The PDK used here is ASAP7 with modified .lib files: the timing, capacitance and power values were changed, while the .lef, .gds and wire RC files are unchanged. All results below are for the modified .lib, and differ from what the original PDK gives.

<file path="src/rtl/if_stage_if.sv">
// Fetch-stage bundle: instruction-memory request/response, pipeline control and decoded outputs.
// Handshake: a fetch completes on a cycle where imem_req and imem_ready are both high; imem_ready with imem_req low is ignored; instr_valid with stall high holds the presented instruction.
interface if_stage_if;
  logic        imem_req;
  logic [31:0] imem_addr;
  logic        imem_ready;
  logic [31:0] imem_rdata;
  logic        stall;
  logic        br_taken;
  logic [31:0] br_target;
  logic        instr_valid;
  logic [5:0]  opcode;
  logic [4:0]  rs;
  logic [4:0]  rt;
  logic [4:0]  rd;
  logic [5:0]  funct;
  logic [15:0] imm;
  logic [31:0] pc_plus4;
  logic [1:0]  dbg_state;

  modport master (
    output imem_req, imem_addr, instr_valid, opcode, rs, rt, rd, funct, imm, pc_plus4, dbg_state,
    input  imem_ready, imem_rdata, stall, br_taken, br_target
  );

  modport slave (
    input  imem_req, imem_addr, instr_valid, opcode, rs, rt, rd, funct, imm, pc_plus4, dbg_state,
    output imem_ready, imem_rdata, stall, br_taken, br_target
  );
endinterface

</file>
<file path="src/rtl/if_stage.sv">
// Instruction fetch stage: BOOT/FETCH/REDIRECT FSM, pc sequencing, instruction register and field decode.
// Optional macro IF_BRANCH_FLUSH_EN squashes the presented instruction on a taken branch.
module if_stage #(
  parameter logic [31:0] RESET_PC = 32'h0000_0000
) (
  input  logic         clk,
  input  logic         rst,
  if_stage_if.master   bus
);
  typedef enum logic [1:0] {
    BOOT     = 2'd0,
    FETCH    = 2'd1,
    REDIRECT = 2'd2
  } state_e;

  localparam logic [31:0] RESET_PC_AL = {RESET_PC[31:2], 2'b00};

  state_e      state_q, state_d;
  logic [31:0] pc_q, pc_d;
  logic [31:0] ir_q, ir_d;
  logic [31:0] pc_plus4_q, pc_plus4_d;
  logic        valid_q, valid_d;
  logic        req;
  logic        accept;
  logic [31:0] pc_inc;

  // Request drops only while a presented instruction is being held.
  assign req    = (state_q == FETCH) && !(valid_q && bus.stall);
  assign accept = req && bus.imem_ready && !bus.br_taken;
  assign pc_inc = pc_q + 32'd4;

  always_comb begin
    state_d    = state_q;
    pc_d       = pc_q;
    ir_d       = ir_q;
    pc_plus4_d = pc_plus4_q;
    valid_d    = valid_q;
    case (state_q)
      BOOT: state_d = FETCH;
      FETCH, REDIRECT: begin
        if (bus.br_taken) begin
          pc_d    = {bus.br_target[31:2], 2'b00};
          state_d = REDIRECT;
`ifdef IF_BRANCH_FLUSH_EN
          valid_d = 1'b0;
`else
          if (!bus.stall) valid_d = 1'b0;
`endif
        end else begin
          state_d = FETCH;
          if (accept) begin
            ir_d       = bus.imem_rdata;
            pc_d       = pc_inc;
            pc_plus4_d = pc_inc;
            valid_d    = 1'b1;
          end else if (!bus.stall) begin
            valid_d = 1'b0;
          end
        end
      end
      default: state_d = BOOT;
    endcase
  end

  always_ff @(posedge clk or posedge rst) begin
    if (rst) begin
      state_q    <= BOOT;
      pc_q       <= RESET_PC_AL;
      ir_q       <= 32'h0;
      pc_plus4_q <= 32'h0;
      valid_q    <= 1'b0;
    end else begin
      state_q    <= state_d;
      pc_q       <= pc_d;
      ir_q       <= ir_d;
      pc_plus4_q <= pc_plus4_d;
      valid_q    <= valid_d;
    end
  end

  assign bus.imem_req    = req;
  assign bus.imem_addr   = pc_q;
  assign bus.instr_valid = valid_q;
  assign bus.opcode      = ir_q[31:26];
  assign bus.rs          = ir_q[25:21];
  assign bus.rt          = ir_q[20:16];
  assign bus.rd          = ir_q[15:11];
  assign bus.funct       = ir_q[5:0];
  assign bus.imm         = ir_q[15:0];
  assign bus.pc_plus4    = pc_plus4_q;
  assign bus.dbg_state   = state_q;
endmodule

</file>
<file path="src/flat_wrapper.sv">
// flat-port wrapper written by rule: the top's interface ports become plain ports
module if_stage_flat 
#(
  parameter logic [31:0] RESET_PC = 32'h0000_0000
)
  (clk, rst, bus_imem_req, bus_imem_addr, bus_instr_valid, bus_opcode, bus_rs, bus_rt, bus_rd, bus_funct, bus_imm, bus_pc_plus4, bus_dbg_state, bus_imem_ready, bus_imem_rdata, bus_stall, bus_br_taken, bus_br_target);
  if_stage_if bus_i ();
  input  logic clk;
  input  logic rst;
  output wire logic [$bits(bus_i.imem_req)-1:0] bus_imem_req;
  output wire logic [$bits(bus_i.imem_addr)-1:0] bus_imem_addr;
  output wire logic [$bits(bus_i.instr_valid)-1:0] bus_instr_valid;
  output wire logic [$bits(bus_i.opcode)-1:0] bus_opcode;
  output wire logic [$bits(bus_i.rs)-1:0] bus_rs;
  output wire logic [$bits(bus_i.rt)-1:0] bus_rt;
  output wire logic [$bits(bus_i.rd)-1:0] bus_rd;
  output wire logic [$bits(bus_i.funct)-1:0] bus_funct;
  output wire logic [$bits(bus_i.imm)-1:0] bus_imm;
  output wire logic [$bits(bus_i.pc_plus4)-1:0] bus_pc_plus4;
  output wire logic [$bits(bus_i.dbg_state)-1:0] bus_dbg_state;
  input wire logic [$bits(bus_i.imem_ready)-1:0] bus_imem_ready;
  input wire logic [$bits(bus_i.imem_rdata)-1:0] bus_imem_rdata;
  input wire logic [$bits(bus_i.stall)-1:0] bus_stall;
  input wire logic [$bits(bus_i.br_taken)-1:0] bus_br_taken;
  input wire logic [$bits(bus_i.br_target)-1:0] bus_br_target;
  assign bus_imem_req = bus_i.imem_req;
  assign bus_imem_addr = bus_i.imem_addr;
  assign bus_instr_valid = bus_i.instr_valid;
  assign bus_opcode = bus_i.opcode;
  assign bus_rs = bus_i.rs;
  assign bus_rt = bus_i.rt;
  assign bus_rd = bus_i.rd;
  assign bus_funct = bus_i.funct;
  assign bus_imm = bus_i.imm;
  assign bus_pc_plus4 = bus_i.pc_plus4;
  assign bus_dbg_state = bus_i.dbg_state;
  assign bus_i.imem_ready = bus_imem_ready;
  assign bus_i.imem_rdata = bus_imem_rdata;
  assign bus_i.stall = bus_stall;
  assign bus_i.br_taken = bus_br_taken;
  assign bus_i.br_target = bus_br_target;
  if_stage #(.RESET_PC(RESET_PC)) u_core (.clk(clk), .rst(rst), .bus(bus_i));
endmodule
</file>
<file path="config.mk">
export PLATFORM = asap7
export DESIGN_NAME = if_stage_flat
export DESIGN_NICKNAME = d
export VERILOG_FILES = /design/src/rtl/if_stage_if.sv /design/src/rtl/if_stage.sv /design/src/flat_wrapper.sv
export SDC_FILE = /design/constraint.sdc
export NUM_CORES = 1
export LEC_CHECK = 0
export ABC_CLOCK_PERIOD_IN_PS = 310
export BUFFER_PORTS_ARGS = -buffer_cell BUFx2_ASAP7_75t_R
export CORE_UTILIZATION = 48
export CORNER = TC
export DETAILED_ROUTE_END_ITERATION = 16
export PLACE_DENSITY = 0.78
export SETUP_SLACK_MARGIN = 2.0
export SYNTH_ARGS = -nofsm -noshare
export SYNTH_HDL_FRONTEND = slang
export SYNTH_SLANG_ARGS = --single-unit
export TC_NLDM_LIB_FILES = /design/modified/asap7sc7p5t_AO_RVT_TT_nldm_211120.lib /design/modified/asap7sc7p5t_INVBUF_RVT_TT_nldm_220122.lib /design/modified/asap7sc7p5t_OA_RVT_TT_nldm_211120.lib /design/modified/asap7sc7p5t_SIMPLE_RVT_TT_nldm_211120.lib /design/modified/asap7sc7p5t_SEQ_RVT_TT_nldm_220123.lib
</file>
<file path="constraint.sdc">
# times in ps, capacitances in fF
create_clock -name clk -period 310 [get_ports clk]
set_clock_uncertainty 15 [all_clocks]
set_input_delay 62 -clock clk [delete_from_list [all_inputs] [get_ports clk]]
set_output_delay 62 -clock clk [all_outputs]
set_load 0.5 [all_outputs]
</file>
<file path="asap7_excerpts/config.mk">
# From asap7/config.mk (excerpt)
# The design's config.mk overrides what is set with ?=.
export DONT_USE_CELLS          = *x1p*_ASAP7* *xp*_ASAP7*
export DONT_USE_CELLS          += SDF* ICG*
export IO_PLACER_H             ?= M4
export IO_PLACER_V             ?= M5
export PLACE_DENSITY ?= 0.60
export MIN_ROUTING_LAYER       ?= M2
export MIN_CLK_ROUTING_LAYER   ?= M4
export MAX_ROUTING_LAYER       ?= M7
</file>
<file path="asap7_excerpts/tech.lef">
# From asap7/lef/asap7_tech_1x_201209.lef (excerpt)
LAYER M1
  TYPE ROUTING ;
  DIRECTION VERTICAL ;
  PITCH 0.036 ;
  WIDTH 0.018 ;
END M1
LAYER M2
  TYPE ROUTING ;
  DIRECTION HORIZONTAL ;
  WIDTH 0.018 ;
  PITCH 0.045 0.036 ;
END M2
LAYER M3
  TYPE ROUTING ;
  DIRECTION VERTICAL ;
  PITCH 0.036 ;
  WIDTH 0.018 ;
END M3
LAYER M4
  TYPE ROUTING ;
  DIRECTION HORIZONTAL ;
  PITCH 0.048 ;
  WIDTH 0.024 ;
END M4
LAYER M5
  TYPE ROUTING ;
  DIRECTION VERTICAL ;
  PITCH 0.048 ;
  WIDTH 0.024 ;
END M5
LAYER M6
  TYPE ROUTING ;
  DIRECTION HORIZONTAL ;
  PITCH 0.064 ;
  WIDTH 0.032 ;
END M6
LAYER M7
  TYPE ROUTING ;
  DIRECTION VERTICAL ;
  PITCH 0.064 ;
  WIDTH 0.032 ;
  TYPE ROUTING ;
  DIRECTION VERTICAL ;
END M7
# From asap7/lef/asap7sc7p5t_28_R_1x_220121a.lef (excerpt)
SITE asap7sc7p5t
  CLASS CORE ;
  SIZE 0.054 BY 0.270 ;
END asap7sc7p5t
</file>
<file path="asap7_excerpts/setRC.tcl">
# From asap7/setRC.tcl (excerpt)
# Resistance in kohm and capacitance in fF, per um of wire. Final timing uses extracted values instead.
set_layer_rc -layer M2 -resistance 4.62311E-02 -capacitance 1.84542E-01
set_layer_rc -layer M3 -resistance 3.63251E-02 -capacitance 1.53955E-01
set_layer_rc -layer M4 -resistance 2.03083E-02 -capacitance 1.89434E-01
set_layer_rc -layer M5 -resistance 1.93005E-02 -capacitance 1.71593E-01
set_layer_rc -layer M6 -resistance 1.18619E-02 -capacitance 1.76146E-01
set_layer_rc -layer M7 -resistance 1.25311E-02 -capacitance 1.47030E-01
set_wire_rc -signal -resistance 3.23151E-02 -capacitance 1.73323E-01
set_wire_rc -clock -resistance 5.13971E-02 -capacitance 1.44549E-01
</file>
<file path="asap7_excerpts/modified/cells.lib">
/* Modified .lib (not the original ASAP7 values) */
/* Excerpt of the modified library that the flow read. Cells: for some kinds of gate, the type with
   the most total area after synthesis (run 1). It also covers part of the worst setup path after
   synthesis (run 1). Delay tables are given for some arcs of that path, cut to the rows and columns
   near its slews and loads. Where several tables fit an arc's edges, the slowest sets its delay;
   tables that set no delay on this path are left out. Further tables are examples, with their first
   few index points only. All files have the units and conditions of the first. Everything else is
   left out. */
/* /design/modified/asap7sc7p5t_AO_RVT_TT_nldm_211120.lib (modified) */
library (asap7sc7p5t_AO_RVT_TT_nldm_211120) {
  delay_model : table_lookup;
  capacitive_load_unit (1,ff);
  leakage_power_unit : "1pW";
  time_unit : "1ps";
  voltage_unit : "1V";
  nom_voltage : 0.7;
  lu_table_template (delay_template_7x7_x1) {
    variable_1 : input_net_transition;
    variable_2 : total_output_net_capacitance;
  }
  cell (AO21x1_ASAP7_75t_R) {
    area : 0.08748;
    leakage_power () {
      value : 145.6;
    }
    pin (Y) {
      direction : output;
      function : "(A1 * A2) + (B)";
      max_capacitance : 46.08;
    }
    pin (A1) {
      direction : input;
      capacitance : 0.489302;
      rise_capacitance : 0.489302;
      fall_capacitance : 0.481782;
    }
    pin (A2) {
      direction : input;
      capacitance : 0.501618;
      rise_capacitance : 0.501618;
      fall_capacitance : 0.501257;
    }
    pin (B) {
      direction : input;
      capacitance : 0.502249;
      rise_capacitance : 0.496769;
      fall_capacitance : 0.502249;
    }
  }
  cell (AOI21x1_ASAP7_75t_R) {
    area : 0.11664;
    pin (Y) {
      direction : output;
      function : "(!A1 * !B) + (!A2 * !B)";
      max_capacitance : 23.04;
      timing () {
        related_pin : "B";
        timing_sense : negative_unate;
        timing_type : combinational;
        when : "(A1 * !A2)";
        cell_rise (delay_template_7x7_x1) {
          index_1 ("10, 20");
          index_2 ("0.36, 0.72");
          values ( \
            "9.17118, 10.4611", \
            "11.6386, 13.2437" \
          );
        }
      }
    }
    pin (A1) {
      direction : input;
      capacitance : 0.979018;
      rise_capacitance : 0.96697;
      fall_capacitance : 0.979018;
    }
    pin (A2) {
      direction : input;
      capacitance : 0.847694;
      rise_capacitance : 0.847694;
      fall_capacitance : 0.846969;
    }
    pin (B) {
      direction : input;
      capacitance : 0.998246;
      rise_capacitance : 0.998246;
      fall_capacitance : 0.996512;
    }
  }
}
/* /design/modified/asap7sc7p5t_INVBUF_RVT_TT_nldm_220122.lib (modified) */
library (asap7sc7p5t_INVBUF_RVT_TT_nldm_211120) {
  lu_table_template (delay_template_7x7_x1) {
    variable_1 : input_net_transition;
    variable_2 : total_output_net_capacitance;
  }
  power_lut_template (power_template_7x7_x1) {
    variable_1 : input_transition_time;
    variable_2 : total_output_net_capacitance;
  }
  cell (BUFx2_ASAP7_75t_R) {
    area : 0.0729;
    leakage_power () {
      value : 253.752;
    }
    pin (Y) {
      direction : output;
      function : "A";
      max_capacitance : 92.16;
      timing () {
        related_pin : "A";
        timing_sense : positive_unate;
        timing_type : combinational;
        cell_fall (delay_template_7x7_x1) {
          index_1 ("5, 10, 20");
          index_2 ("2.88, 5.76, 11.52");
          values ( \
            "17.8597, 22.2278, 30.2607", \
            "19.2765, 23.6451, 31.6784", \
            "22.2599, 26.5729, 34.6908" \
          );
        }
      }
    }
    pin (A) {
      direction : input;
      capacitance : 0.454137;
      rise_capacitance : 0.454137;
      fall_capacitance : 0.454095;
    }
  }
  cell (INVx1_ASAP7_75t_R) {
    area : 0.04374;
    leakage_power () {
      value : 108.457;
    }
    pin (Y) {
      direction : output;
      function : "!A";
      max_capacitance : 46.08;
      timing () {
        related_pin : "A";
        timing_sense : negative_unate;
        timing_type : combinational;
        cell_rise (delay_template_7x7_x1) {
          index_1 ("5, 10, 20");
          index_2 ("0.72, 1.44, 2.88");
          values ( \
            "5.87108, 8.36506, 13.2392", \
            "7.39446, 9.87351, 14.716", \
            "9.85422, 12.9783, 17.9899" \
          );
        }
      }
      internal_power () {
        related_pin : "A";
        rise_power (power_template_7x7_x1) {
          index_1 ("5, 10");
          index_2 ("0.72, 1.44");
          values ( \
            "0.0899662, 0.0923202", \
            "0.0860154, 0.0882361" \
          );
        }
      }
    }
    pin (A) {
      direction : input;
      capacitance : 0.483544;
      rise_capacitance : 0.483544;
      fall_capacitance : 0.483325;
    }
  }
}
/* /design/modified/asap7sc7p5t_OA_RVT_TT_nldm_211120.lib (modified) */
library (asap7sc7p5t_OA_RVT_TT_nldm_211120) {
  lu_table_template (delay_template_7x7_x1) {
    variable_1 : input_net_transition;
    variable_2 : total_output_net_capacitance;
  }
  power_lut_template (power_template_7x7_x1) {
    variable_1 : input_transition_time;
    variable_2 : total_output_net_capacitance;
  }
  cell (OA211x2_ASAP7_75t_R) {
    area : 0.11664;
    pin (Y) {
      direction : output;
      function : "(A1 * B * C) + (A2 * B * C)";
      max_capacitance : 92.16;
      timing () {
        related_pin : "A2";
        timing_sense : positive_unate;
        timing_type : combinational;
        cell_fall (delay_template_7x7_x1) {
          index_1 ("5, 10, 20");
          index_2 ("1.44, 2.88, 5.76");
          values ( \
            "34.7136, 39.081, 46.0747", \
            "36.1757, 40.5302, 47.5098", \
            "39.3729, 43.7225, 50.711" \
          );
        }
      }
    }
    pin (A1) {
      direction : input;
      capacitance : 0.517378;
      rise_capacitance : 0.51211;
      fall_capacitance : 0.517378;
    }
    pin (A2) {
      direction : input;
      capacitance : 0.547922;
      rise_capacitance : 0.54765;
      fall_capacitance : 0.547922;
    }
    pin (B) {
      direction : input;
      capacitance : 0.417441;
      rise_capacitance : 0.417441;
      fall_capacitance : 0.410802;
    }
    pin (C) {
      direction : input;
      capacitance : 0.428721;
      rise_capacitance : 0.428721;
      fall_capacitance : 0.419607;
    }
  }
  cell (OA21x2_ASAP7_75t_R) {
    area : 0.10206;
    leakage_power () {
      value : 300.519;
    }
    pin (Y) {
      direction : output;
      function : "(A1 * B) + (A2 * B)";
      max_capacitance : 92.16;
      internal_power () {
        related_pin : "B";
        when : "(!A1 * A2)";
        rise_power (power_template_7x7_x1) {
          index_1 ("5, 10, 20");
          index_2 ("1.44, 2.88");
          values ( \
            "0.111561, 0.116952", \
            "0.109182, 0.114411", \
            "0.106495, 0.108915" \
          );
        }
      }
    }
    pin (A1) {
      direction : input;
      capacitance : 0.587965;
      rise_capacitance : 0.579974;
      fall_capacitance : 0.587965;
    }
    pin (A2) {
      direction : input;
      capacitance : 0.619984;
      rise_capacitance : 0.618959;
      fall_capacitance : 0.619984;
    }
    pin (B) {
      direction : input;
      capacitance : 0.607013;
      rise_capacitance : 0.607013;
      fall_capacitance : 0.599018;
    }
  }
}
/* /design/modified/asap7sc7p5t_SIMPLE_RVT_TT_nldm_211120.lib (modified) */
library (asap7sc7p5t_SIMPLE_RVT_TT_nldm_211120) {
  lu_table_template (delay_template_7x7_x1) {
    variable_1 : input_net_transition;
    variable_2 : total_output_net_capacitance;
  }
  cell (AND2x2_ASAP7_75t_R) {
    area : 0.08748;
    leakage_power () {
      value : 278.602;
    }
    pin (Y) {
      direction : output;
      function : "(A * B)";
      max_capacitance : 92.16;
      timing () {
        related_pin : "A";
        timing_sense : positive_unate;
        timing_type : combinational;
        cell_rise (delay_template_7x7_x1) {
          index_1 ("5, 10");
          index_2 ("1.44, 2.88, 5.76");
          values ( \
            "14.52, 17.1975, 21.8493", \
            "15.4251, 18.0945, 22.7643" \
          );
        }
      }
    }
    pin (A) {
      direction : input;
      capacitance : 0.507492;
      rise_capacitance : 0.507492;
      fall_capacitance : 0.493608;
    }
    pin (B) {
      direction : input;
      capacitance : 0.552638;
      rise_capacitance : 0.552326;
      fall_capacitance : 0.552638;
    }
  }
  cell (MAJx2_ASAP7_75t_R) {
    area : 0.13122;
    leakage_power () {
      value : 271.365;
    }
    pin (Y) {
      direction : output;
      function : "(A * B) + (A * C) + (B * C)";
      max_capacitance : 92.16;
      timing () {
        related_pin : "A";
        timing_sense : positive_unate;
        timing_type : combinational;
        cell_rise (delay_template_7x7_x1) {
          index_1 ("5, 10, 20");
          index_2 ("1.44, 2.88");
          values ( \
            "20.9342, 24.649", \
            "22.3593, 26.0666", \
            "25.4841, 29.1769" \
          );
        }
      }
    }
    pin (A) {
      direction : input;
      capacitance : 0.507975;
      rise_capacitance : 0.507666;
      fall_capacitance : 0.507975;
    }
    pin (B) {
      direction : input;
      capacitance : 0.958553;
      rise_capacitance : 0.950955;
      fall_capacitance : 0.958553;
    }
    pin (C) {
      direction : input;
      capacitance : 0.815159;
      rise_capacitance : 0.815159;
      fall_capacitance : 0.814451;
    }
  }
  cell (NAND2x1_ASAP7_75t_R) {
    area : 0.08748;
    leakage_power () {
      value : 155.1;
    }
    pin (Y) {
      direction : output;
      function : "(!A) + (!B)";
      max_capacitance : 46.08;
      timing () {
        related_pin : "A";
        timing_sense : negative_unate;
        timing_type : combinational;
        cell_rise (delay_template_7x7_x1) {
          index_1 ("5, 10");
          index_2 ("0.72, 1.44, 2.88");
          values ( \
            "13.4902, 17.3437, 24.8596", \
            "15.7203, 19.7002, 27.1911" \
          );
        }
      }
    }
    pin (A) {
      direction : input;
      capacitance : 1.00008;
      rise_capacitance : 1.00008;
      fall_capacitance : 0.963511;
    }
    pin (B) {
      direction : input;
      capacitance : 1.00023;
      rise_capacitance : 0.998731;
      fall_capacitance : 1.00023;
    }
  }
  cell (NOR2x1_ASAP7_75t_R) {
    area : 0.08748;
    leakage_power () {
      value : 193.668;
    }
    pin (Y) {
      direction : output;
      function : "(!A * !B)";
      max_capacitance : 46.08;
    }
    pin (A) {
      direction : input;
      capacitance : 0.901224;
      rise_capacitance : 0.867369;
      fall_capacitance : 0.901224;
    }
    pin (B) {
      direction : input;
      capacitance : 0.915462;
      rise_capacitance : 0.915462;
      fall_capacitance : 0.913239;
    }
  }
  cell (NOR3x1_ASAP7_75t_R) {
    area : 0.16038;
    pin (Y) {
      direction : output;
      function : "(!A * !B * !C)";
      max_capacitance : 46.08;
      timing () {
        related_pin : "C";
        timing_sense : negative_unate;
        timing_type : combinational;
        cell_rise (delay_template_7x7_x1) {
          index_1 ("20, 40");
          index_2 ("2.88, 5.76, 11.52");
          values ( \
            "21.1255, 30.9278, 50.4405", \
            "24.553, 34.5737, 54.0665" \
          );
        }
      }
    }
    pin (A) {
      direction : input;
      capacitance : 1.18426;
      rise_capacitance : 1.18426;
      fall_capacitance : 1.18148;
    }
    pin (B) {
      direction : input;
      capacitance : 1.15039;
      rise_capacitance : 1.10427;
      fall_capacitance : 1.15039;
    }
    pin (C) {
      direction : input;
      capacitance : 1.11168;
      rise_capacitance : 1.06069;
      fall_capacitance : 1.11168;
    }
  }
  cell (OR2x2_ASAP7_75t_R) {
    area : 0.08748;
    leakage_power () {
      value : 276.342;
    }
    pin (Y) {
      direction : output;
      function : "(A) + (B)";
      max_capacitance : 92.16;
    }
    pin (A) {
      direction : input;
      capacitance : 0.435777;
      rise_capacitance : 0.426094;
      fall_capacitance : 0.435777;
    }
    pin (B) {
      direction : input;
      capacitance : 0.447857;
      rise_capacitance : 0.447857;
      fall_capacitance : 0.446821;
    }
  }
  cell (OR5x1_ASAP7_75t_R) {
    area : 0.11664;
    pin (Y) {
      direction : output;
      function : "(A) + (B) + (C) + (D) + (E)";
      max_capacitance : 46.08;
      timing () {
        related_pin : "B";
        timing_sense : positive_unate;
        timing_type : combinational;
        cell_fall (delay_template_7x7_x1) {
          index_1 ("20, 40, 80, 160");
          index_2 ("0.72, 1.44");
          values ( \
            "36.0779, 39.8524", \
            "39.7207, 43.4428", \
            "46.1356, 50.0194", \
            "55.6933, 59.7216" \
          );
        }
      }
    }
    pin (A) {
      direction : input;
      capacitance : 0.444328;
      rise_capacitance : 0.444328;
      fall_capacitance : 0.443155;
    }
    pin (B) {
      direction : input;
      capacitance : 0.403914;
      rise_capacitance : 0.394014;
      fall_capacitance : 0.403914;
    }
    pin (C) {
      direction : input;
      capacitance : 0.402485;
      rise_capacitance : 0.392302;
      fall_capacitance : 0.402485;
    }
    pin (D) {
      direction : input;
      capacitance : 0.403027;
      rise_capacitance : 0.393055;
      fall_capacitance : 0.403027;
    }
    pin (E) {
      direction : input;
      capacitance : 0.435112;
      rise_capacitance : 0.424418;
      fall_capacitance : 0.435112;
    }
  }
  cell (TIEHIx1_ASAP7_75t_R) {
    area : 0.04374;
    leakage_power () {
      value : 1.06097;
    }
    pin (H) {
      direction : output;
      function : "1";
    }
  }
  cell (XNOR2x2_ASAP7_75t_R) {
    area : 0.16038;
    leakage_power () {
      value : 357.171;
    }
    pin (Y) {
      direction : output;
      function : "(A * B) + (!A * !B)";
      max_capacitance : 92.16;
      timing () {
        related_pin : "B";
        timing_sense : negative_unate;
        timing_type : combinational;
        when : "!A";
        cell_fall (delay_template_7x7_x1) {
          index_1 ("40, 80, 160");
          index_2 ("1.44, 2.88, 5.76");
          values ( \
            "49.3293, 53.5881, 60.5308", \
            "55.9156, 60.1436, 67.065", \
            "65.1703, 69.4141, 76.3591" \
          );
        }
      }
    }
    pin (A) {
      direction : input;
      capacitance : 0.778124;
      rise_capacitance : 0.774714;
      fall_capacitance : 0.778124;
    }
    pin (B) {
      direction : input;
      capacitance : 0.752278;
      rise_capacitance : 0.752278;
      fall_capacitance : 0.668616;
    }
  }
}
/* /design/modified/asap7sc7p5t_SEQ_RVT_TT_nldm_220123.lib (modified) */
library (asap7sc7p5t_SEQ_RVT_TT_nldm_220123) {
  lu_table_template (delay_template_7x7) {
    variable_1 : input_net_transition;
    variable_2 : total_output_net_capacitance;
  }
  power_lut_template (passive_power_template_7x1) {
    variable_1 : input_transition_time;
  }
  cell (DFFASRHQNx1_ASAP7_75t_R) {
    area : 0.37908;
    leakage_power () {
      value : 597.309;
    }
    pin (QN) {
      direction : output;
      function : "IQN";
      max_capacitance : 46.08;
      timing () {
        related_pin : "CLK";
        timing_sense : non_unate;
        timing_type : rising_edge;
        cell_fall (delay_template_7x7) {
          index_1 ("5, 10");
          index_2 ("2.88, 5.76");
          values ( \
            "88.0531, 105.645", \
            "90.3185, 107.911" \
          );
        }
      }
    }
    pin (CLK) {
      direction : input;
      capacitance : 0.374948;
      rise_capacitance : 0.374948;
      fall_capacitance : 0.373488;
      internal_power () {
        when : "(!D * !RESETN * !SETN * !QN)";
        rise_power (passive_power_template_7x1) {
          index_1 ("5, 10, 20");
          values ( \
            "0.202931, 0.200722, 0.197013" \
          );
        }
      }
    }
    pin (D) {
      direction : input;
      capacitance : 0.45496;
      rise_capacitance : 0.45496;
      fall_capacitance : 0.452592;
    }
    pin (RESETN) {
      direction : input;
      capacitance : 0.59923;
      rise_capacitance : 0.59923;
      fall_capacitance : 0.597232;
    }
    pin (SETN) {
      direction : input;
      capacitance : 0.874355;
      rise_capacitance : 0.872564;
      fall_capacitance : 0.874355;
    }
    ff (IQN,IQNN) {
      clear : "!SETN";
      clocked_on : "CLK";
      next_state : "!D";
      preset : "!RESETN";
    }
  }
}
</file>
# results with the modified .lib
== Use of the excerpt's cells after synthesis (run 1) ==
{| class="wikitable"
|+ Instances and area
! cell type !! count !! area (um2)
|-
| DFFASRHQNx1 || 95 || 36.013
|-
| OA21x2 || 46 || 4.695
|-
| INVx1 || 101 || 4.418
|-
| AO21x1 || 43 || 3.762
|-
| OR2x2 || 41 || 3.587
|-
| BUFx2 || 49 || 3.572
|-
| AND2x2 || 24 || 2.100
|-
| NAND2x1 || 15 || 1.312
|-
| NOR2x1 || 13 || 1.137
|-
| XNOR2x2 || 7 || 1.123
|-
| NOR3x1 || 6 || 0.962
|-
| AOI21x1 || 7 || 0.816
|-
| OA211x2 || 6 || 0.700
|-
| OR5x1 || 4 || 0.467
|-
| MAJx2 || 1 || 0.131
|-
| TIEHIx1 || 1 || 0.044
|-
| other types (17) || 127 || 13.691
|-
| all cells || 586 || 78.528
|}

== Slew, load and delay along the worst setup path after synthesis (run 1) ==
OpenSTA, ideal clock, no wires.

* Path kind: reg2reg
* Launch clock arrival: 0.0 ps

{| class="wikitable"
|+ Arc by arc
! cell type !! arc !! edge in and out !! slew at the input (ps) !! output load (fF) !! cell delay (ps)
|-
| DFFASRHQNx1 || CLK to QN || rise to fall || 0.0 || 3.30 || 88.4
|-
| OR5x1 || B to Y || fall to fall || 53.5 || 1.42 || 45.6
|-
| BUFx2 || A to Y || fall to fall || 18.3 || 7.66 || 28.7
|-
| NOR3x1 || C to Y || fall to rise || 24.8 || 5.05 || 29.4
|-
| XNOR2x2 || B to Y || rise to fall || 44.5 || 1.46 || 50.1
|-
| OA211x2 || A2 to Y || fall to fall || 14.5 || 1.00 || 36.3
|-
| AOI21x1 || B to Y || fall to rise || 15.5 || 0.45 || 10.9
|}

* Arrival time: 289.3 ps
* Data required time: 263.6 ps
* Setup slack: -25.8 ps

# results with the modified .lib
==> impl_results.md, run 1 <==
- Wire length on M2: 642 um
- Drt drc: 0
- Detailed-route via count: 6,382
- Nets@finish: 942
- FFs w/ async S/R, synth: 1.00
- Max Slew Vio Count: 0
- Post-cts hold buffer count: 0
- Critical path class: reg2reg
- Initial Util: 0.486
- RSZ-0062 raised after global routing: yes
- Yosys warns: 1
- CP required: 340 ps
- Drt initial violations: 161
- Clock sink count: 95
- Slew Limit Headroom: 0.638
- Pwr Density: 15,700 nW/um2
- Synth top area share: 0.459
- Clock Path Buffers: 2
- Antenna Violating Nets Remaining: 0
- Dpl hpwl: 1430 um
- Worst slew pin tran: 116 ps
- Total track usage: 0.106
- Final Cycle Share: 0.998
- Main synth FF type: DFFASRHQNx1
- P_leak: 0.138 uW
- CP peak stage delay: 82 ps
- Worst path arrival time: 339 ps
- CP most frequent cell: OR4x1
- Run status: completed
- CTS root buffer: BUFx4
- Peak VDD IR: 4090 uV
- Post-synthesis simple-gate area fraction: 0.206
- Post-synthesis compound-gate area fraction: 0.205
- Pre-Repair DR Iteration Count: 4
- Slowest cell on crit path: DFFASRHQNx1
- WL final: 1880 um
- Die span in y: 14.8 um
- XOR/XNOR Fraction of Synth Area: 0.0186
- Synthesis-stage register bit count: 95
- DP Area: 99.7 um2
- Final setup fails: 0
- # diodes: 0
- Routed wl M3: 886 um
- Ports: 180
- Worst-path cell chain: OR5x1 > OR3x2 > OR4x1 > OR4x1 > OA211x2
- Cell variety after synth: 33
- Most instantiated cells after synthesis: INVx1 (101), DFFASRHQNx1 (95), BUFx2 (49), OA21x2 (46), AO21x1 (43)
- Crit path buffers/inverters: 0
- Final hold vios: 0
- Core area: 162 um2
- Gpl congestion: 0.553
- Area contributors post-synth: DFFASRHQNx1 (46%), OA21x2 (6.0%), INVx1 (5.6%)
- Area delta synth->final: 30.3%
- TritonCTS Buffers: 9
- Critical Path End Type: flop
- Routed vias/inst: 6.57
- R2R cell count: 5
- Mapped Avg Cell Area: 0.134 um2
- Max Fanout on Critical Path: 6
- HP Class: in2async
- Startpoint types: flop
- Horiz. Die Dim: 14.8 um
- Delay-heaviest family, CP: simple AND/OR/NAND/NOR gates
- Crit path depth: 5
- M4 WL: 259 um
- Worst hold margin: 1.83 ps
- Count leader, synth: INVx1
- Row cnt: 47
- CTS H-tree lvls: 3
- Max frequency: 3.23 GHz
- Drt wl/cell: 1.93 um
- PortBufs: 173
- CTS tree: done
- Finished Cell Area: 102 um2
- Max cap viols: 0
- Register area share after synthesis: 0.459
- Largest net degree at the start of global routing: 46
- Fraction of layout cells with a size suffix above 1: 0.433
- Number of global-route vias before repair: 6,081
- Final Critical Period: 309 ps
- Adder-Cell Fraction of Synth Area: 0.00167
- Clk Latency, worst-skew pair: 53 ps
- Cell taking the most area after synthesis: DFFASRHQNx1
- Fin Setup TNS: 0 ps
- First-pass GRT wire length: 2960 um
- GR Overflow Total: 0
- Largest family of logic cells by synthesized area: simple AND/OR/NAND/NOR gates
- Post-Layout Cell Count: 972
- Mapped Cells: 586
- # placed instances: 949
- Clk pin slew, worst setup/hold paths: 21 ps
- Die area: 219 um2
- Post-Syn Area: 78.5 um2
[logic make-up (layout without fill, tap and decap cells)]
group | count (synthesis) | in the layout
and+or+nand+nor | 173 | 173
buffers and inverters | 156 | 351
AOI/OAI and AO/OA | 150 | 150
DFF | 95 | 95
xor gates and xnor gates | 9 | 9
other | 2 | 99
adders and majority gates | 1 | 1
[cell type report]
class / instances / area, um2
clock buffer: 13 / 1.52
clock inverter: 3 / 0.306
fill: 857 / 59.4
inverter: 102 / 4.49
multi-input combinational: 333 / 34.0
sequential: 95 / 36.0
tap: 94 / 2.74
tie: 99 / 4.33
timing repair buffer: 233 / 18.9
[final timing paths]
path	start	to	slack [ps]
worst max-delay path	u_core.bus.imem_addr[6]	u_core.bus.pc_plus4[24]	0.5
worst min-delay path	rst	u_core.ir_q[10]	2
worst max register to register	u_core.bus.imem_addr[6]	u_core.bus.pc_plus4[24]	0.5
worst min register to register	u_core.bus.pc_plus4[6]	u_core.bus.pc_plus4[6]	54
max in group asynchronous	rst	u_core.bus.dbg_state[0]	197
min in group clk	bus_br_target[21]	u_core.bus.imem_addr[21]	6
[worst register-to-register path: stages (launching register included)]
cell and delay (ps):
DFFASRHQNx1 82, OR5x1 48, OR3x2 39, OR4x1 44, OR4x1 34, OA211x2 41
[cell usage in the layout, fill, tap and decap left out, drive strengths merged]
cell type | synthesis | final
NAND3 | 3 | 3
AOI22 | 2 | 2
TIEHI | 1 | 95
AND3 | 17 | 17
OAI22 | 5 | 5
NOR3 | 6 | 6
TIELO | 1 | 4
AO32 | 5 | 5
OA22 | 1 | 1
NOR2 | 13 | 13
MAJ | 1 | 1
AO22 | 19 | 19
OAI21 | 16 | 16
AND2 | 24 | 24
BUF | 54 | 246
OA211 | 6 | 6
OR4 | 13 | 13
OR3 | 29 | 29
AND4 | 8 | 8
DFFASRHQN | 95 | 95
INV | 102 | 105
NAND2 | 15 | 15
AOI21 | 7 | 7
OR2 | 41 | 41
XNOR2 | 8 | 8
OA21 | 46 | 46
XOR2 | 1 | 1
OR5 | 4 | 4
AO21 | 43 | 43
[power breakdown]
part | switching [uW] | leakage, uW | internal, uW
sequential | 74.9 | 0.0349 | 472
combinational | 453 | 0.0993 | 426
clock | 107 | 0.00427 | 77.2
[sequential cells by signal, indices dropped and copies added, names as in the netlist]
| name | count |
|---|---|
| u_core.bus.dbg_state | 2 |
| u_core.bus.instr_valid | 1 |
| u_core.ir_q | 32 |
| u_core.bus.pc_plus4 | 30 |
| u_core.bus.imem_addr | 30 |
[layer usage]
layer / track usage / part of all wire / vias up
M5: 0.0371 / 0.046 / 0
M6: 0 / 0 / 0
M3: 0.209 / 0.47 / 468
M2: 0.235 / 0.34 / 3447
M7: 0 / 0 / -
M1: - / - / 2380
M4: 0.0391 / 0.14 / 87
[stage by stage]
step | power, uW | setup slack (ps) | utilization
2_1_floorplan | 1090 | -4.97 | -
3_3_place_gp | 1400 | 2.97 | 0.617
3_5_place_dp | 1420 | -0.749 | 0.617
4_1_cts | 1610 | 1.67 | 0.630
5_1_grt | 1690 | -5.21 | 0.633
6_report | 1610 | 0.533 | 0.633
[what timing repair did]
action,CTS,global route
pin swaps,2,12
gates resized for setup,1,2
endpoints found under the setup margin,4,40
setup buffers,3,5
Power figures use the tool's default switching activity.
==> run 2: changes to the inputs <==
- PLACE_DENSITY: 0.78 -> default
- PLACE_DENSITY_LB_ADDON: default -> 0.15
# results with the modified .lib
==> run 2 against run 1 <==
Effect of this change: the run now ends with hold timing unresolved; global-route usage down 0.12 points; combinational power up 1%; maximum frequency up 0.81%; sequential power about the same; power up 1.4%; cell count up 0.41%; routed wire length down 0.37%; utilization up 0.40 points; flip-flop and latch count unchanged; clock power up 7%; first-iteration DRC count down 34%.
==> impl_results.md, run 2 (synthesized netlist as in run 1, its figures left out) <==
- Core area: 162 um2 (unchanged)
- Die span in y: 14.8 um (unchanged)
- Max reg flops: 32 (unchanged)
- GR Overflow Total: 0 (unchanged)
- Crit path buffers/inverters: 1 (+1)
- Pwr Density: 15,800 nW/um2 (+0.72%)
- Max Slew Vio Count: 0 (unchanged)
- Final setup fails: 0 (unchanged)
- Worst path arrival time: 337 ps (-3 ps)
- CP required: 340 ps (about the same)
- Slowest cell on crit path: DFFASRHQNx1
- Area delta synth->final: 31.1%
- Total track usage: 0.105 (-0.00124)
- Routed wl M3: 892 um (+0.68%)
- Antenna Violating Nets Remaining: 0 (unchanged)
- Worst slew pin tran: 220 ps (+104 ps)
- HP Class: in2async
- Peak VDD IR: 6520 uV (+60%)
- Failing checks: hold timing
- Horiz. Die Dim: 14.8 um (unchanged)
- Worst hold margin: -4.31 ps (-6.14 ps)
- Max Fanout on Critical Path: 8 (+2)
- Commonest non-fill, non-tap cell in the layout: BUFx2
- WL final: 1870 um (-0.37%)
- Pre-Repair DR Iteration Count: 4 (unchanged)
- Drt drc: 0 (unchanged)
- Nets@finish: 946 (+0.42%)
- Gpl congestion: 0.561 (+1.4%)
- Drt wl/cell: 1.91 um (-0.78%)
- Critical path class: reg2reg
- Critical Path End Type: flop
- Critical Path Source: u_core.bus.imem_addr[3]
- FF-to-FF Start: u_core.bus.imem_addr[3]
- Largest net degree at the start of global routing: 96 (+110%)
- # diodes: 0 (unchanged)
- Most frequent cells in the layout: BUFx2 (174), INVx1 (100), DFFASRHQNx1 (95), TIEHIx1 (95), BUFx3 (47)
- CP peak stage delay: 80 ps (-2 ps)
- Worst-path cell chain: OR5x1 > OR3x1 > BUFx6f > OR4x1 > OR4x1 > OA211x2
- Max cap viols: 0 (unchanged)
- Delay-heaviest family, CP: simple AND/OR/NAND/NOR gates
- Max frequency: 3.26 GHz (+0.81%)
- Final core utilization: 0.636 (+0.00397)
- Row cnt: 47 (unchanged)
- Startpoint types: flop
- Final WS setup: 3.02 ps (+2.49 ps)
- Fin Setup TNS: 0 ps (unchanged)
- CP most frequent cell: OR4x1
- Clk Latency, worst-skew pair: 51 ps (about the same)
- CTS tree: done
- TritonCTS Buffers: 9 (unchanged)
- M4 WL: 235 um (-9.3%)
- Clock Path Buffers: 2 (unchanged)
- CTS root buffer: BUFx4
- P_leak: 0.140 uW (+1.2%)
- Routed vias/inst: 6.57 (about the same)
- Dpl hpwl: 1380 um (-3.2%)
- Drt initial violations: 107 (-34%)
- Run status: finished, violations left
- CTS H-tree lvls: 3 (unchanged)
- Final Cycle Share: 0.990 (-0.00803)
- Top reg by flops: u_core.ir_q
- Clk pin slew, worst setup/hold paths: 20 ps (about the same)
- Clock sink count: 95 (unchanged)
- Ports: 180 (unchanged)
- PortBufs: 173 (unchanged)
- Number of global-route vias before repair: 6,042 (-0.64%)
- Fraction of layout cells with a size suffix above 1: 0.437 (+0.00371)
- Initial Util: 0.486 (unchanged)
- Slew Limit Headroom: 0.313 (-0.325)
- Wire length on M2: 646 um (+0.62%)
- Final Critical Period: 307 ps (-2.49 ps)
- First-pass GRT wire length: 2910 um (-1.9%)
- Die area: 219 um2 (unchanged)
- Detailed-route via count: 6,409 (+0.42%)
- RSZ-0062 raised after global routing: yes
- Final hold vios: 15 (+15)
- Post-Place Worst Slack: 1.18 ps (+1.93 ps)
-- run 2: cell types whose count changed in the layout (fill, tap and decap cells not counted), sizes merged --
cell and change:
BUF +6, INV -2
-- run 2: per-layer routing --
metal | global-route usage | up-vias | share of wire
M1 | - | 2387 | -
M2 | 0.233 | 3469 | 0.35
M3 | 0.205 | 455 | 0.48
M4 | 0.0377 | 98 | 0.13
M5 | 0.0390 | 0 | 0.050
M6 | 0 | 0 | 0
M7 | 0 | - | 0
-- run 2: what timing repair did --
| item | in CTS | in global routing |
|---|---|---|
| hold buffers | 0 | 1 |
| endpoints found under the setup margin | 4 | 22 |
| setup buffers | 3 | 7 |
| gates cloned | 0 | 0 |
| pin swaps | 5 | 13 |
| endpoints found under the hold margin | 0 | 1 |
| gates resized for setup | 0 | 8 |
-- run 2: path summary, 6_finish.rpt --
| kind | to | slack (ps) | depth (start not counted) |
|---|---|---|---|
| hold reg to reg | u_core.bus.pc_plus4[3] | 54 | 1 |
| hold / removal | u_core.ir_q[16] | -4 | 3 |
| min in group clk | u_core.bus.imem_addr[21] | 7 | 3 |
| setup / recovery | u_core.bus.pc_plus4[24] | 3 | 6 |
| max in group asynchronous | u_core.bus.dbg_state[0] | 205 | 3 |
| setup reg to reg | u_core.bus.pc_plus4[24] | 3 | 6 |
-- run 2: cell type report --
class | instances | area (um2)
Multi-Input combinational cell | 333 | 34.2
Tie cell | 99 | 4.33
Sequential cell | 95 | 36.0
Inverter | 102 | 4.49
Fill cell | 921 | 58.8
Clock buffer | 15 | 1.90
Tap cell | 94 | 2.74
Timing Repair Buffer | 237 | 19.2
Clock inverter | 1 | 0.0875
-- run 2: stage by stage --
step | power (uW) | area [um2] | instances
4_1_cts | 1620 | 102 | 968
2_1_floorplan | 1090 | 83.0 | 683
5_1_grt | 1710 | 103 | 976
3_5_place_dp | 1420 | 99.6 | 949
3_3_place_gp | 1400 | 99.6 | 949
6_report | 1630 | 103 | 976
-- run 2: worst reg2reg max path, stage by stage, from the launching register on --
cell and delay [ps]:
DFFASRHQNx1 80, OR5x1 46, OR3x1 28, BUFx6f 18, OR4x1 40, OR4x1 33, OA211x2 40
-- run 2: report_power, final --
group          switching [uW]  internal [uW]  leakage [uW]
Clock                     103           94.1       0.00469
Sequential               73.4            472        0.0349
Combinational             453            435         0.101
==> run 3: changes to the inputs <==
- ABC_AREA: default -> 1
- ABC_CLOCK_PERIOD_IN_PS: 310 -> default
- CORE_UTILIZATION: 48 -> 49
# results with the modified .lib
==> run 3 against run 2 <==
Effect of this change: the flow now finishes without violations; routed wire length is 4.0% lower; synthesized cell count is 11% higher; global-route usage is 0.71 points lower; combinational power is 11% higher; count of clock-buffer cells in the layout is 3 lower; non-clock buffer count is 33 lower; register-to-register slack better by 18 ps; critical path depth is 1 higher; maximum frequency is 6.1% higher; area after synthesis is 6.1% higher; highest routed layer unchanged.
==> impl_results.md, run 3 <==
- Max Fanout on Critical Path: 5 (-3)
- Final setup fails: 0 (unchanged)
- CP required: 323 ps (-16 ps)
- Cell taking the most area after synthesis: DFFASRHQNx1
- Top reg by flops: u_core.ir_q
- Die area: 226 um2 (+3.4%)
- CTS-repair resized insts: 0 (unchanged)
- HP Class: in2reg
- Detailed-route via count: 6,048 (-5.6%)
- Clock Path Buffers: 2 (unchanged)
- Worst hold margin: 3.58 ps (+7.89 ps)
- Commonest non-fill, non-tap cell in the layout: BUFx2
- Post-Syn Area: 83.4 um2 (+6.1%)
- FF-to-FF End: u_core.bus.imem_addr[17]
- Cell variety after synth: 27 (-18%)
- Clk Latency, worst-skew pair: 52 ps (about the same)
- Fin Setup TNS: 0 ps (unchanged)
- Hold path endpoint: u_core.ir_q[29]
- Hold path depth: 2
- Antenna Violating Nets Remaining: 0 (unchanged)
- Gpl congestion: 0.573 (+2.2%)
- Pwr Density: 17,000 nW/um2 (+7.3%)
- Critical path class: reg2reg
- R2R Setup Slk: 21 ps (+18 ps)
- Main synth FF type: DFFASRHQNx1
- Ports: 180 (unchanged)
- Grt peak-use layer: M2
- Fraction of layout cells with a size suffix above 1: 0.351 (-0.0851)
- FFs w/ async S/R, synth: 1.00 (unchanged)
- Count leader, synth: INVx1
- GR Util M2: 0.230 (-0.00242)
- CTS tree: done
- Synth top area share: 0.432 (-0.0266)
- Max frequency: 3.46 GHz (+6.1%)
- CTS root buffer: BUFx4
- CTS H-tree lvls: 3 (unchanged)
- Drt initial violations: 180 (+68%)
- P_leak: 0.126 uW (-9.7%)
- Largest net degree at the start of global routing: 45 (-53%)
- Finished Cell Area: 104 um2 (+0.75%)
- RSZ-0062 raised after global routing: no
- Run status: completed
- Hold path startpoint: bus_imem_rdata[29]
- Initial Util: 0.494 (+0.00863)
- Startpoint types: flop
- Nets@finish: 987 (+4.3%)
- PortBufs: 173 (unchanged)
- Mapped Cells: 650 (+11%)
- Synthesis-stage register bit count: 95 (unchanged)
- Max cap viols: 0 (unchanged)
- WL final: 1790 um (-4.0%)
- Worst path arrival time: 303 ps (-34 ps)
- Multi-input gate area: 37.8 um2 (+11%)
- Slew Limit Headroom: 0.651 (+0.338)
- Global-route track usage on M4: 0.0311 (-0.00651)
- Most instantiated cells after synthesis: INVx1 (127), NOR2x1 (97), DFFASRHQNx1 (95), AND2x2 (78), AO21x1 (67)
- # diodes: 0 (unchanged)
- Core area: 169 um2 (+4.3%)
- Critical Path End Type: flop
- DP Area: 102 um2 (+2.0%)
- Area contributors post-synth: DFFASRHQNx1 (43%), NOR2x1 (10%), AND2x2 (8.2%)
- FF-to-FF Start: u_core.bus.imem_addr[3]
- Dpl hpwl: 1410 um (+2.4%)
- Clk pin slew, worst setup/hold paths: 20 ps (about the same)
- Reg area: 36.0 um2 (unchanged)
- Horiz. Die Dim: 15.0 um (+1.7%)
- Drt wl/cell: 1.76 um (-7.9%)
- Area delta synth->final: 24.4%
- Yosys warns: 1 (unchanged)
- Final Cycle Share: 0.933 (-0.0570)
- Worst slew pin tran: 112 ps (-108 ps)
- Clock sink count: 95 (unchanged)
- Drt drc: 0 (unchanged)
- Row cnt: 48 (+2.1%)
- R2R cell count: 7 (+1)
- Final hold vios: 0 (-15)
- Pre-Repair DR Iteration Count: 2 (-2)
- Mapped Avg Cell Area: 0.128 um2 (-4.3%)
- Peak VDD IR: 4000 uV (-39%)
- GR Overflow Total: 0 (unchanged)
- TritonCTS Buffers: 9 (unchanged)
- Routed vias/inst: 5.94 (-9.5%)
- Max reg flops: 32 (unchanged)
- Routing usage on M3: 0.185 (-0.0201)
- Most frequent cells in the layout: BUFx2 (186), INVx1 (126), NOR2x1 (97), DFFASRHQNx1 (95), TIEHIx1 (95)
- Total track usage: 0.0976 (-0.00707)
- Max Slew Vio Count: 0 (unchanged)
- Register area share after synthesis: 0.432 (-0.0266)
- Layout fillers: 960 (+4.2%)
- Final Critical Period: 289 ps (-17.7 ps)
- Die span in y: 15.0 um (+1.7%)
- First-pass GRT wire length: 2860 um (-1.5%)
- Number of global-route vias before repair: 5,804 (-3.9%)
==> run 3: cell types whose count changed after synthesis, sizes merged, moves of 10 or more <==
cell   change
AND2      +56
AO21      +24
AO22      -19
AOI21     +31
BUF       -10
INV       +29
NOR2      +86
OA21      -46
OAI21     +14
OR2       -41
OR3       -28
OR4       -13
XOR2      +14
==> run 3: cells by family after synthesis <==
group | share of synthesized area
and+or+nand+nor | 0.237
buffers and inverters | 0.113
AOI/OAI and AO/OA | 0.186
DFF | 0.432
xor gates and xnor gates | 0.0292
other | 0.00105
adders and majority gates | 0.00157
==> run 3: worst max path at each step <==
stage / from / endpoint / slack (ps) / cells past startpoint
2_1_floorplan: u_core.bus.imem_addr[2] / u_core.bus.imem_addr[17] / 31 / 7
3_3_place_gp: u_core.bus.imem_addr[3] / u_core.bus.imem_addr[17] / 23 / 7
3_5_place_dp: u_core.bus.imem_addr[3] / u_core.bus.imem_addr[17] / 19 / 7
4_1_cts: u_core.bus.imem_addr[3] / u_core.bus.imem_addr[17] / 22 / 7
5_1_grt: u_core.bus.imem_addr[3] / u_core.bus.imem_addr[17] / 13 / 7
6_report: u_core.bus.imem_addr[3] / u_core.bus.imem_addr[17] / 21 / 7
==> run 3: final cells by class <==
type | instances | share of cell area
Tap cell | 96 | 0.0270
Clock inverter | 3 | 0.00239
Inverter | 131 | 0.0562
Sequential cell | 95 | 0.347
Clock buffer | 12 | 0.0110
Tie cell | 99 | 0.0418
Multi-Input combinational cell | 378 | 0.365
Timing Repair Buffer | 204 | 0.150
==> run 3: routing by layer <==
metal	vias to the layer above	routed length, um	part of all wire
M7	-	0	0
M6	0	0	0
M5	0	88	0.049
M4	96	177	0.099
M3	358	832	0.46
M2	3196	696	0.39
M1	2398	-	-
==> run 3: critical path, stage by stage (launching register included) <==
cell and delay (ps):
DFFASRHQNx1 96, NOR2x2 22, AND2x2 22, AND2x2 21, AND2x2 20, XOR2x2 41, NOR2x1 11, OAI21x1 15
==> run 3: metrics by stage <==
step	setup slack [ps]	utilization	total power, uW	cells
floorplan	30.9	-	1330	747
global placement	22.8	0.602	1600	993
detailed placement	18.6	0.602	1620	993
CTS	21.8	0.611	1780	1009
global route	13.0	0.615	1860	1018
finish	20.7	0.615	1760	1018
==> run 3: timing repair <==
action,in CTS,in global routing
hold buffers,1,9
hold endpoints to repair,26,9
setup buffers,0,0
endpoints found under the setup margin,0,0
==> run 3: where the power goes <==
group	switching [uW]	internal [uW]
clock network	101	54.7
registers	142	476
logic	537	453
